File: src/rtl/multicycle_sequencer.sv
// Multicycle control sequencer: FETCH/DECODE/EXEC/MEM/WB (+TRAP) control FSM with a retired-instruction counter.
// Build option: define ILLEGAL_TRAP_EN to park in TRAP on an illegal opcode instead of skipping it.
module multicycle_sequencer #(
  parameter logic [15:0] COUNT_RESET = 16'h0000  // reset value of the retired-instruction counter
) (
  input  logic        clock,
  input  logic        reset_n,
  input  logic [3:0]  opcode,
  input  logic        zero,
  input  logic        mem_ready,
  output logic        mem_req,
  output logic        mem_write,
  output logic        mem_addr_sel,
  output logic        ir_write,
  output logic        pc_write,
  output logic        reg_write,
  output logic        reg_dst,
  output logic        mem_to_reg,
  output logic        alu_src,
  output logic [1:0]  alu_op,
  output logic [1:0]  pc_src,
  output logic [2:0]  state,
  output logic        illegal_op,
  output logic [15:0] instr_count
);

  typedef enum logic [2:0] {
    FETCH  = 3'b000,
    DECODE = 3'b001,
    EXEC   = 3'b010,
    MEM    = 3'b011,
    WB     = 3'b100,
    TRAP   = 3'b101
  } state_t;

  localparam logic [3:0] OP_JUMP   = 4'b0000;
  localparam logic [3:0] OP_RTYPE  = 4'b0001;
  localparam logic [3:0] OP_LW     = 4'b0010;
  localparam logic [3:0] OP_SW     = 4'b0011;
  localparam logic [3:0] OP_BRANCH = 4'b0100;

  state_t      state_reg, state_next;
  logic [3:0]  op_reg;
  logic [15:0] count_reg;
  logic        retire;

  always_ff @(posedge clock) begin
    if (!reset_n) begin
      state_reg <= FETCH;
      op_reg    <= 4'b0000;
      count_reg <= COUNT_RESET;
    end else begin
      state_reg <= state_next;
      if (state_reg == DECODE) op_reg <= opcode;
      if (retire) count_reg <= count_reg + 16'd1;
    end
  end

  always_comb begin
    state_next   = FETCH;
    retire       = 1'b0;
    mem_req      = 1'b0;
    mem_write    = 1'b0;
    mem_addr_sel = 1'b0;
    ir_write     = 1'b0;
    pc_write     = 1'b0;
    reg_write    = 1'b0;
    reg_dst      = 1'b0;
    mem_to_reg   = 1'b0;
    alu_src      = 1'b0;
    alu_op       = 2'b00;
    pc_src       = 2'b00;
    illegal_op   = 1'b0;

    case (state_reg)
      FETCH: begin
        mem_req = 1'b1;
        if (mem_ready) begin
          ir_write   = 1'b1;
          pc_write   = 1'b1;
          state_next = DECODE;
        end else begin
          state_next = FETCH;
        end
      end
      // Decode looks at the live opcode; op_reg only holds it from EXEC onward.
      DECODE: begin
        if (opcode <= OP_BRANCH) begin
          state_next = EXEC;
        end else begin
          illegal_op = 1'b1;
`ifdef ILLEGAL_TRAP_EN
          state_next = TRAP;
`else
          state_next = FETCH;
`endif
        end
      end
      EXEC: begin
        case (op_reg)
          OP_RTYPE: begin
            alu_op     = 2'b10;
            state_next = WB;
          end
          OP_LW, OP_SW: begin
            alu_src    = 1'b1;
            state_next = MEM;
          end
          OP_BRANCH: begin
            alu_op   = 2'b01;
            pc_src   = 2'b01;
            pc_write = zero;
            retire   = 1'b1;
          end
          OP_JUMP: begin
            alu_op   = 2'b11;
            pc_src   = 2'b10;
            pc_write = 1'b1;
            retire   = 1'b1;
          end
          default: state_next = FETCH;
        endcase
      end
      MEM: begin
        mem_req      = 1'b1;
        mem_addr_sel = 1'b1;
        alu_src      = 1'b1;
        mem_write    = (op_reg == OP_SW);
        if (!mem_ready) begin
          state_next = MEM;
        end else if (op_reg == OP_SW) begin
          retire = 1'b1;
        end else begin
          state_next = WB;
        end
      end
      WB: begin
        reg_write  = 1'b1;
        reg_dst    = (op_reg == OP_RTYPE);
        mem_to_reg = (op_reg != OP_RTYPE);
        retire     = 1'b1;
      end
      TRAP: begin
`ifdef ILLEGAL_TRAP_EN
        illegal_op = 1'b1;
        state_next = TRAP;
`else
        state_next = FETCH;
`endif
      end
      default: state_next = FETCH;
    endcase

    // Reset overrides every control output, even mid-transaction.
    if (!reset_n) begin
      mem_req      = 1'b0;
      mem_write    = 1'b0;
      mem_addr_sel = 1'b0;
      ir_write     = 1'b0;
      pc_write     = 1'b0;
      reg_write    = 1'b0;
      reg_dst      = 1'b0;
      mem_to_reg   = 1'b0;
      alu_src      = 1'b0;
      alu_op       = 2'b00;
      pc_src       = 2'b00;
      illegal_op   = 1'b0;
    end
  end

  assign state       = state_reg;
  assign instr_count = count_reg;

endmodule

File: config.mk
export PLATFORM = ihp-sg13g2
export DESIGN_NAME = multicycle_sequencer
export DESIGN_NICKNAME = d
export VERILOG_FILES = /design/src/rtl/multicycle_sequencer.sv
export SDC_FILE = /design/constraint.sdc
export NUM_CORES = 1
export LEC_CHECK = 0
export BUFFER_PORTS_ARGS = -buffer_cell sg13g2_buf_2
export CAP_MARGIN = 30
export CORE_ASPECT_RATIO = 0.9
export CORE_UTILIZATION = 58
export CTS_CLUSTER_SIZE = 6
export DETAILED_ROUTE_END_ITERATION = 8
export GPL_ROUTABILITY_DRIVEN = 0
export PLACE_DENSITY = 0.86
export SYNTH_ARGS = -nofsm -noshare
export SYNTH_HDL_FRONTEND = slang
export SYNTH_SLANG_ARGS = --single-unit
File: constraint.sdc
create_clock -name clock -period 2.37 [get_ports clock]
set_input_delay 0 -clock clock [delete_from_list [all_inputs] [get_ports clock]]
set_output_delay 0 -clock clock [all_outputs]
set_load 0.01 [all_outputs]
### Yosys cells after proc, flatten, opt, wreduce, memory -nomap -nowiden

Index checks and enable logic that the tools add are counted.

| word-level totals | value |
|---|---|
| ROM bits | 0 |
| output and inout port bits | 33 |
| RAM bits | 0 |
| bits in latches | 0 |
| memories kept | 0 |
| flip-flop bits (word level) | 23 |

| operators by class | value |
|---|---|
| muxes and demuxes | 40 |
| shift operators | 0 |
| reductions and logical operators | 5 |
| $add $sub $neg | 1 |
| div/mod/pow operators | 0 |
| $lt $le $gt $ge | 1 |
| bitwise operators | 0 |
| $mul | 0 |
| equal/unequal tests | 9 |

Operators with widths:

| cell | count |
|---|---|
| 1-bit 2-to-1 mux | 25 |
| 16-bit by 1-bit adder with 16-bit output (second input constant) | 1 |
| 3-bit case mux with 4 select lines | 1 |
| 2-bit 2-to-1 mux | 5 |
| 4-bit by 2-bit equality test with 1-bit output (second input constant) | 2 |
| 3-bit by 2-bit equality test with 1-bit output (second input constant) | 2 |
| 3-bit 2-to-1 mux | 2 |
| 1-bit case mux with 2 select lines | 3 |
| 2-bit case mux with 3 select lines | 1 |
| 3-bit case mux with 2 select lines | 1 |
| 2-bit OR reduction | 3 |
| 4-bit by 1-bit equality test with 1-bit output (second input constant) | 1 |
| 4-bit by 3-bit equality test with 1-bit output (second input constant) | 1 |
| 4-bit by 3-bit <= comparator with 1-bit output (second input constant) | 1 |
| 4-bit logical NOT | 1 |
| 4-bit by 1-bit != test with 1-bit output (second input constant) | 1 |
| 2-bit case mux with 2 select lines | 1 |
| 3-bit by 1-bit equality test with 1-bit output (second input constant) | 1 |
| 3-bit equality test (second input constant) | 1 |
| 3-bit logical NOT | 1 |
| 1-bit case mux with 3 select lines | 1 |

### Logic depth before layout (Yosys ltp)

Gate-level depths: netlist of run 1.

| logic depth | value |
|---|---|
| word-level depth | 5 |
| depth in mapped cells | 8 |
| gate-level depth less buffers | 5 |

### Worst setup path before layout of run 1

OpenSTA, ideal clock, no wires.

| path | value |
|---|---|
| kind | register -> register |
| from | reg state_reg[0] (netlist: state[0]) |
| to | reg count_reg[5] (netlist: instr_count[5]) |
| required time | 2.248 ns |
| stages on the path, launching flop included | 8 |
| slack | 1.120 ns |
| data arrival time | 1.127 ns |
| clock period less this slack | 1.250 ns |
| library setup time | 0.122 ns |
| path through | dfrbpq_1 > buf_16 > nand3b_1 > nor4_2 > a221oi_1 > buf_4 > or3_1 > a21oi_1 |

| between the ends | value |
|---|---|
| word-level cells in the longest chain between the ends | 2 |
| elaborated cells between the ends (all ways) | 4 |
| those cells by class | 3 x eq/ne; 1 x mux |

RTL lines:

| what | RTL line | text |
|---|---|---|
| start, declared | 42 | `state_t state_reg, state_next;` |
| start signal, assigned | 53 | `state_reg <= state_next;` |
| 3-bit equality test / 3-bit by 2-bit equality test with 1-bit output (equally long branches) | 75 | `case (state_reg)` |
| 1-bit case mux with 3 select lines (*) | 75 |  |
| end signal, assigned | 55 | `if (retire) count_reg <= count_reg + 16'd1;` |
| end, declared | 44 | `logic [15:0] count_reg;` |

Every way passes the cells marked *; elsewhere a longest branch is shown, timed or not.
A chain may end at the register's enable or synchronous reset.

### Final worst setup path of run 1

| path | value |
|---|---|
| from | reg state_reg[0] (netlist: state[0]) |
| to | reg count_reg[2] (netlist: instr_count[2]) |

Same word-level chain as after synthesis.

==> impl_metrics.toml, run 1 <==
[die]
die_area_um2 = 10600
num_rows = 16
die_h_um = 99.6
num_io_pins = 41
num_tap_cells = 0
die_x_um = 107
coreArea_um2 = 4300
initial_core_util_pct = 62.5

[synthesis]
yosysWarningCount = 1
syn_area_um2 = 2690
yosysTopAreaCell = "dfrbpq_1"
synth_top_area_share_pct = 42.0
synthCells = 173
synthFlopType = "dfrbpq_1"
synth-seq-cells = 23
synth_area_per_cell_um2 = 15.5
seq_area_frac_synth_pct = 42.0
ys_top_cells_by_area = "dfrbpq_1, a21oi_1, o21ai_1"
yosysUniqueCellTypes = 33
synthTopCellsByCount = "dfrbpq_1, a21oi_1, o21ai_1"
yosysMostFrequentCell = "dfrbpq_1"

[cts]
cts_tree = "done"
cts-root-buf = "buf_4"
clkLatencyLatePin_ns = 0.19
clk_path_buf_depth = 2
post-cts-setup-buffers = 0
htree_levels = 2
cts.sink_count = 23
cts_inserted_buffers = 5
cts.clk_slew.worst_paths_ns = 0.04
ctsHoldBuffers = 5
cts_resized = 0

[global_routing]
grt_pass1_wl_mm = 8.77
grt.total_usage_pct = 7.59
grt_overflow = 0
antenna_found_initial = 0
grt_pass1_vias = 1426
grt_max_degree = 9

[route]
vias = 1439
avgRoutedWirePerCell_um = 21.6
viasPerCell = 5.83
first_iter_violations = 114
routed_wirelength_mm = 5.34
first_pass_iters = 4
remaining_drc_errors = 0
drt.antenna.violating_nets = 0

[setup_path]
crit_path_end_kind = "flop"
critPathRequiredTime_ns = 2.45
crit_path_start_kind = "flop"
crit_arrival_ns = 1.69
cp_max_fo = 7
critPathKind = "flop to flop"
r2r_cells = 7

[layout]
nets = 256
nFillCells = 205
syn2layout_area_growth_pct = 20.1
largest_register_ffs = 16
final_util_pct = 75.1
antenna_cells = 0
regArea_um2 = 1130
drive_above_1_share_pct = 20.6
multi_input_area_um2 = 1280

[placed_design]
hpwlAfterDp_mm = 4.17
io_buffers = 40

[hold_path]
worstHoldPathCells = 3
min_path_type = "primary input to flop"

[timing]
finalHoldViolCount = 0
setup_viol = 0
tns_ns = 0
relSlewSlack_pct = 83.3
rsz0062_at_grt = "false"
max_freq_mhz = 621
drv_fanout = 0
skew_ns = 0.00167
drv_slew = 0
period_needed_ns = 1.61
period_share_pct = 67.9
tightestPinTransition_ns = 0.419

[power_and_ir_drop]
max-vdd-ir-drop_v = 0.00359
power_density_nw_per_um2 = 232
power.leakage_nw = 83.8

[outcome]
status = "finished clean"

[run]
cap_violations = 0
## critical path, cell delays in order (launching register included)
cell,delay [ns]
dfrbpq_1,0.21
buf_1,0.15
nand3b_1,0.19
nor4_2,0.22
a221oi_1,0.24
buf_1,0.19
nor2b_1,0.12
mux2_1,0.18
## cell usage in the layout (no fill, tap or decap), types with 6 or more instances in the layout
cell type,instances
buf_2,40
dfrbpq_1,23
tiehi,23
a21oi_1,20
o21ai_1,17
nor2_1,13
buf_1,12
nand2_1,11
or3_1,11
nor3_1,8
and2_1,8
nand2b_1,8
nand3_1,7
inv_1,7
nand4_1,6
## metrics by stage
stage               cell area [µm²]  instances  setup slack (ns)  hold slack (ns)  power (mW)
floorplan                      2840        195              1.12           0.0748       0.577
detailed placement             3070        236             0.789            0.181       0.588
global route                   3230        247             0.620          0.00244       0.772
finish                         3230        247             0.760           0.0170       0.747
CTS                            3230        247             0.761           0.0102       0.750
global placement               3070        236             0.898            0.175       0.586
## report_power, final
| part | internal [mW] | total [mW] | switching (mW) |
|---|---|---|---|
| Combinational | 0.0222 | 0.0531 | 0.0309 |
| Sequential | 0.530 | 0.534 | 0.00416 |
| Clock | 0.0790 | 0.160 | 0.0808 |
## area by class of cell
| cell class | count | share of cell area, % |
|---|---|---|
| clock buffer | 5 | 2.25 |
| tie | 23 | 5.17 |
| multi-input combinational | 131 | 39.8 |
| sequential | 23 | 34.9 |
| timing repair buffer | 57 | 16.5 |
| clock inverter | 1 | 0.169 |
| inverter | 7 | 1.24 |
## layer usage
layer   vias up  part of all wire, %  routed length, µm  global-route usage (%)
Metal2      638                   56               3000                    21.0
Metal4        0                  4.0                216                       0
Metal3       47                   40               2130                    10.7
Metal5        -                    0                  0                       0
Metal1      754                    -                  -                       -
## final timing paths
path | end | slack, ns | from
worst min register to register | instr_count[15] | 0.34 | instr_count[15]
worst min-delay path | instr_count[0] | 0.02 | reset_n
worst max register to register | instr_count[2] | 0.76 | state[0]
worst max-delay path | instr_count[2] | 0.76 | state[0]
## logic make-up after synthesis
family / synth area share, %
AO/OA/AOI/OAI: 14.1
XOR/XNOR: 0.541
buffers and inverters: 10.0
flip-flops: 42.0
multiplexers: 0.676
other: 0.270
AND/OR/NAND/NOR: 32.5
No activity file was read; power rests on OpenSTA's default activity.
==> run 2, diff against run 1 <==
CORE_UTILIZATION = 49   (was 58)
PLACE_DENSITY = 0.78   (was 0.86)
clock period = 1.43 ns   (was 2.37 ns; I/O delays follow)
==> impl_metrics.toml, run 2 (same netlist as run 1, synthesis figures left out) <==
[timing]
period_needed_ns = 1.33
tightestPinTransition_ns = 0.257
period_share_pct = 93.2
tns_ns = 0
rsz0062_at_grt = "false"
finalHoldViolCount = 0
drv_slew = 0
max_freq_mhz = 751
setup_viol = 0
skew_ns = 0.00259
drv_fanout = 0
relSlewSlack_pct = 89.8

[layout]
mostFrequentLayoutCells = "buf_2, dfrbpq_1, tiehi"
fin_area_um2 = 3310
largest_register_ffs = 16
antenna_cells = 0
nets = 265
syn2layout_area_growth_pct = 23.1
nFillCells = 303
final_common_cell = "buf_2"
drive_above_1_share_pct = 21.9

[power_and_ir_drop]
switchingPower_mw = 0.187
power.internal_mw = 1.05
p_sw_share_pct = 15.2
clockPowerShare_pct = 21.2
power_density_nw_per_um2 = 373
combinationalPowerShare_pct = 7.0
max-vdd-ir-drop_v = 0.00550
seq_power_share_pct = 71.8
power.leakage_nw = 138
power_mw = 1.23

[setup_path]
crit_chain = "nand3b_1 > nor4_2 > a221oi_1 > buf_1 > buf_1 > or3_1 > a21oi_1"
cp_top_family = "simple AND/OR/NAND/NOR gates"
r2r_slack_ns = 0.1
crit_arrival_ns = 1.39
crit_path_start_kind = "flop"
rr_startpoint = "state[1]"
r2r-end = "instr_count[6]"
cp_max_fo = 6
crit_path_end_kind = "flop"
slowest_delay_ns = 0.24
timing.critical_path.mode_cell = "buf_1"
critPathRequiredTime_ns = 1.49
slowest_stage = "dfrbpq_1"
crit_buf_inv = 2
critPathKind = "flop to flop"
r2r_cells = 7

[cts]
clk_path_buf_depth = 2
htree_levels = 2
cts_tree = "done"
cts_inserted_buffers = 5
clkLatencyLatePin_ns = 0.18
cts.sink_count = 23
cts.clk_slew.worst_paths_ns = 0.04
cts-root-buf = "buf_4"

[route]
routed_wirelength_mm = 5.05
drt.antenna.violating_nets = 0
avgRoutedWirePerCell_um = 19.7
first_pass_iters = 4
remaining_drc_errors = 0
vias = 1411
viasPerCell = 5.51
first_iter_violations = 52

[die]
coreArea_um2 = 5290
die_area_um2 = 11900
die_h_um = 105
num_rows = 18
initial_core_util_pct = 50.8
num_io_pins = 41
die_x_um = 113
num_tap_cells = 0

[placed_design]
hpwlAfterDp_mm = 3.99
dpl-instance-area_um2 = 3110
io_buffers = 40

[hold_path]
holdPathEnd = "instr_count[0]"
worstHoldPathCells = 3
min_path_type = "primary input to flop"
hp-start = "reset_n"

[global_routing]
grt_overflow = 0
grt_pass1_wl_mm = 8.21
grt_pass1_vias = 1416
antenna_found_initial = 0
grt_max_degree = 9
grt.total_usage_pct = 6.00

[run]
cap_violations = 0

[outcome]
status = "finished clean"
## run 2: worst max path at each step
stage | startpoint | endpoint | slack, ns | depth (start not counted)
after floorplan | state[0] | instr_count[5] | 0.18 | 7
after global placement | state[1] | instr_count[13] | 0.14 | 6
after detailed placement | state[1] | instr_count[8] | 0.09 | 7
after CTS | state[1] | instr_count[8] | 0.07 | 7
after global routing | state[1] | instr_count[3] | 0.005 | 6
final | state[1] | instr_count[6] | 0.1 | 7
## run 2: tightest hold or removal path: stages
cell and delay [ns]:
buf_2 0.09, nand2_1 0.04, a21oi_1 0.03
## run 2: power by group through the flow
| stage | registers [mW] | clock network (mW) | logic [mW] |
|---|---|---|---|
| 5_1_grt | 0.885 | 0.295 | 0.0970 |
| 4_1_cts | 0.885 | 0.272 | 0.0846 |
| 3_5_place_dp | 0.897 | 0 | 0.0779 |
| 6_report | 0.886 | 0.262 | 0.0859 |
| 3_3_place_gp | 0.896 | 0 | 0.0781 |
| 2_1_floorplan | 0.896 | 0 | 0.0606 |
## run 2: area by class of cell
type                            instances  area [µm²]  share of cell area [%]
Timing Repair Buffer                   66         601                    18.2
Sequential cell                        23        1130                    34.1
Inverter                                7        39.9                    1.21
Clock inverter                          1        5.44                   0.165
Clock buffer                            5        72.6                    2.20
Multi-Input combinational cell        131        1290                    39.1
Tie cell                               23         167                    5.05
## run 2: per-layer routing
layer / track usage, % / up-vias / wire (µm) / share of wire (%)
Metal1: - / 767 / - / -
Metal5: 0 / - / 9 / 0.18
Metal4: 0 / 2 / 141 / 2.8
Metal2: 15.4 / 607 / 2780 / 55
Metal3: 9.32 / 35 / 2130 / 42
## run 2: repair_timing
| item | in CTS | in global routing |
|---|---|---|
| endpoints found under the hold margin | 4 | 0 |
| hold buffers | 4 | 0 |
| resized for setup | 0 | 2 |
| setup endpoints to repair | 0 | 10 |
| setup buffers | 0 | 5 |
## run 2: per-stage QoR
step	hold slack [ns]	std cells	utilization, %	worst slack [ns]
after floorplan	0.0748	195	-	0.180
after global routing	0.0125	256	62.5	0.00537
after detailed placement	0.183	241	58.7	0.0910
after global placement	0.181	241	58.7	0.139
final	0.0113	256	62.5	0.0979
after CTS	0.00583	251	61.4	0.0740
==> run 3, diff against run 2 <==
PLACE_DENSITY = not set   (was 0.78)
PLACE_DENSITY_LB_ADDON = 0.1   (was not set)
==> impl_metrics.toml, run 3 (same netlist as run 1, synthesis figures left out) <==
[outcome]
status = "finished clean"

[cts]
post-cts-setup-buffers = 0
clk_path_buf_depth = 2
cts_resized = 0
cts.clk_slew.worst_paths_ns = 0.05
ctsHoldBuffers = 4
htree_levels = 2
cts.sink_count = 23
cts_inserted_buffers = 5
clkLatencyLatePin_ns = 0.19
cts_tree = "done"
cts-root-buf = "buf_4"

[die]
num_rows = 18
coreArea_um2 = 5290
die_x_um = 113
die_area_um2 = 11900
num_io_pins = 41
die_h_um = 105
initial_core_util_pct = 50.8
num_tap_cells = 0

[layout]
antenna_cells = 0
mostFrequentLayoutCells = "buf_2, dfrbpq_1, tiehi"
drive_above_1_share_pct = 20.4
nets = 259
largest_register_ffs = 16
multi_input_area_um2 = 1280
stdcell_count = 250
syn2layout_area_growth_pct = 20.6
final_common_cell = "buf_2"
nFillCells = 298
final_util_pct = 61.2
regArea_um2 = 1130

[route]
viasPerCell = 5.78
remaining_drc_errors = 0
first_pass_iters = 4
routed_wirelength_mm = 5.35
avgRoutedWirePerCell_um = 21.4
drt.antenna.violating_nets = 0
vias = 1445
first_iter_violations = 87

[setup_path]
critPathKind = "flop to flop"
r2r_slack_ns = 0.12
crit_arrival_ns = 1.38
cp_max_fo = 7
crit_path_start_kind = "flop"
critPathRequiredTime_ns = 1.49
crit_path_end_kind = "flop"

[global_routing]
grt.total_usage_pct = 6.51
grt_overflow = 0
grt_pass1_vias = 1384
grt_max_degree = 9
grt_pass1_wl_mm = 8.56
antenna_found_initial = 0

[power_and_ir_drop]
power_mw = 1.24
power_density_nw_per_um2 = 384
max-vdd-ir-drop_v = 0.00736
power.leakage_nw = 142

[timing]
hold_ws_ns = 0.0126
skew_ns = 0.00564
period_needed_ns = 1.31
max_freq_mhz = 760
period_share_pct = 92.0
finalHoldViolCount = 0
drv_slew = 0
relSlewSlack_pct = 87.9
rsz0062_at_grt = "false"
tns_ns = 0
setup_viol = 0
tightestPinTransition_ns = 0.302
drv_fanout = 0

[placed_design]
dp.cells = 240
hpwlAfterDp_mm = 4.19
io_buffers = 40

[run]
cap_violations = 0

[hold_path]
min_path_type = "primary input to flop"
[run 3: changes by cell type in the layout (fill, tap and decap cells not counted), sizes merged]
cell / delta
buf: -6
[run 3: final cells by class]
| class | count | share of cell area (%) |
|---|---|---|
| Clock buffer | 5 | 2.24 |
| Clock inverter | 1 | 0.168 |
| Inverter | 7 | 1.23 |
| Multi-Input combinational cell | 131 | 39.6 |
| Sequential cell | 23 | 34.8 |
| Tie cell | 23 | 5.15 |
| Timing Repair Buffer | 60 | 16.8 |
[run 3: final timing paths]
check | startpoint | to | cells after the start
setup / recovery | state[2] | instr_count[11] | 6
hold / removal | reset_n | instr_count[0] | 3
setup reg to reg | state[2] | instr_count[11] | 6
hold reg to reg | instr_count[9] | instr_count[9] | 2
[run 3: worst max-delay path: stages (launching register included)]
cell and delay (ns):
dfrbpq_1 0.22, nand2b_1 0.14, nor4_1 0.22, a221oi_1 0.18
buf_1 0.17, or3_1 0.18, a21oi_1 0.08
[run 3: per-layer routing]
metal / track usage (%) / vias up / wire length [µm]
Metal1: - / 757 / -
Metal2: 17.5 / 637 / 2800
Metal3: 9.50 / 51 / 2310
Metal4: 0 / 0 / 250
Metal5: 0 / - / 0
[run 3: through the flow]
step           instance area [µm²]  setup WS, ns
6_report                      3240         0.115
4_1_cts                       3240         0.137
3_5_place_dp                  3100         0.164
3_3_place_gp                  3100         0.218
5_1_grt                       3240       0.00616
2_1_floorplan                 2840         0.180
[run 3: where the power goes]
group          internal [mW]  total [mW]  switching [mW]
Sequential             0.878       0.886         0.00757
Combinational         0.0358      0.0868          0.0510
Clock                  0.131       0.273           0.141
Total                   1.04        1.24           0.200
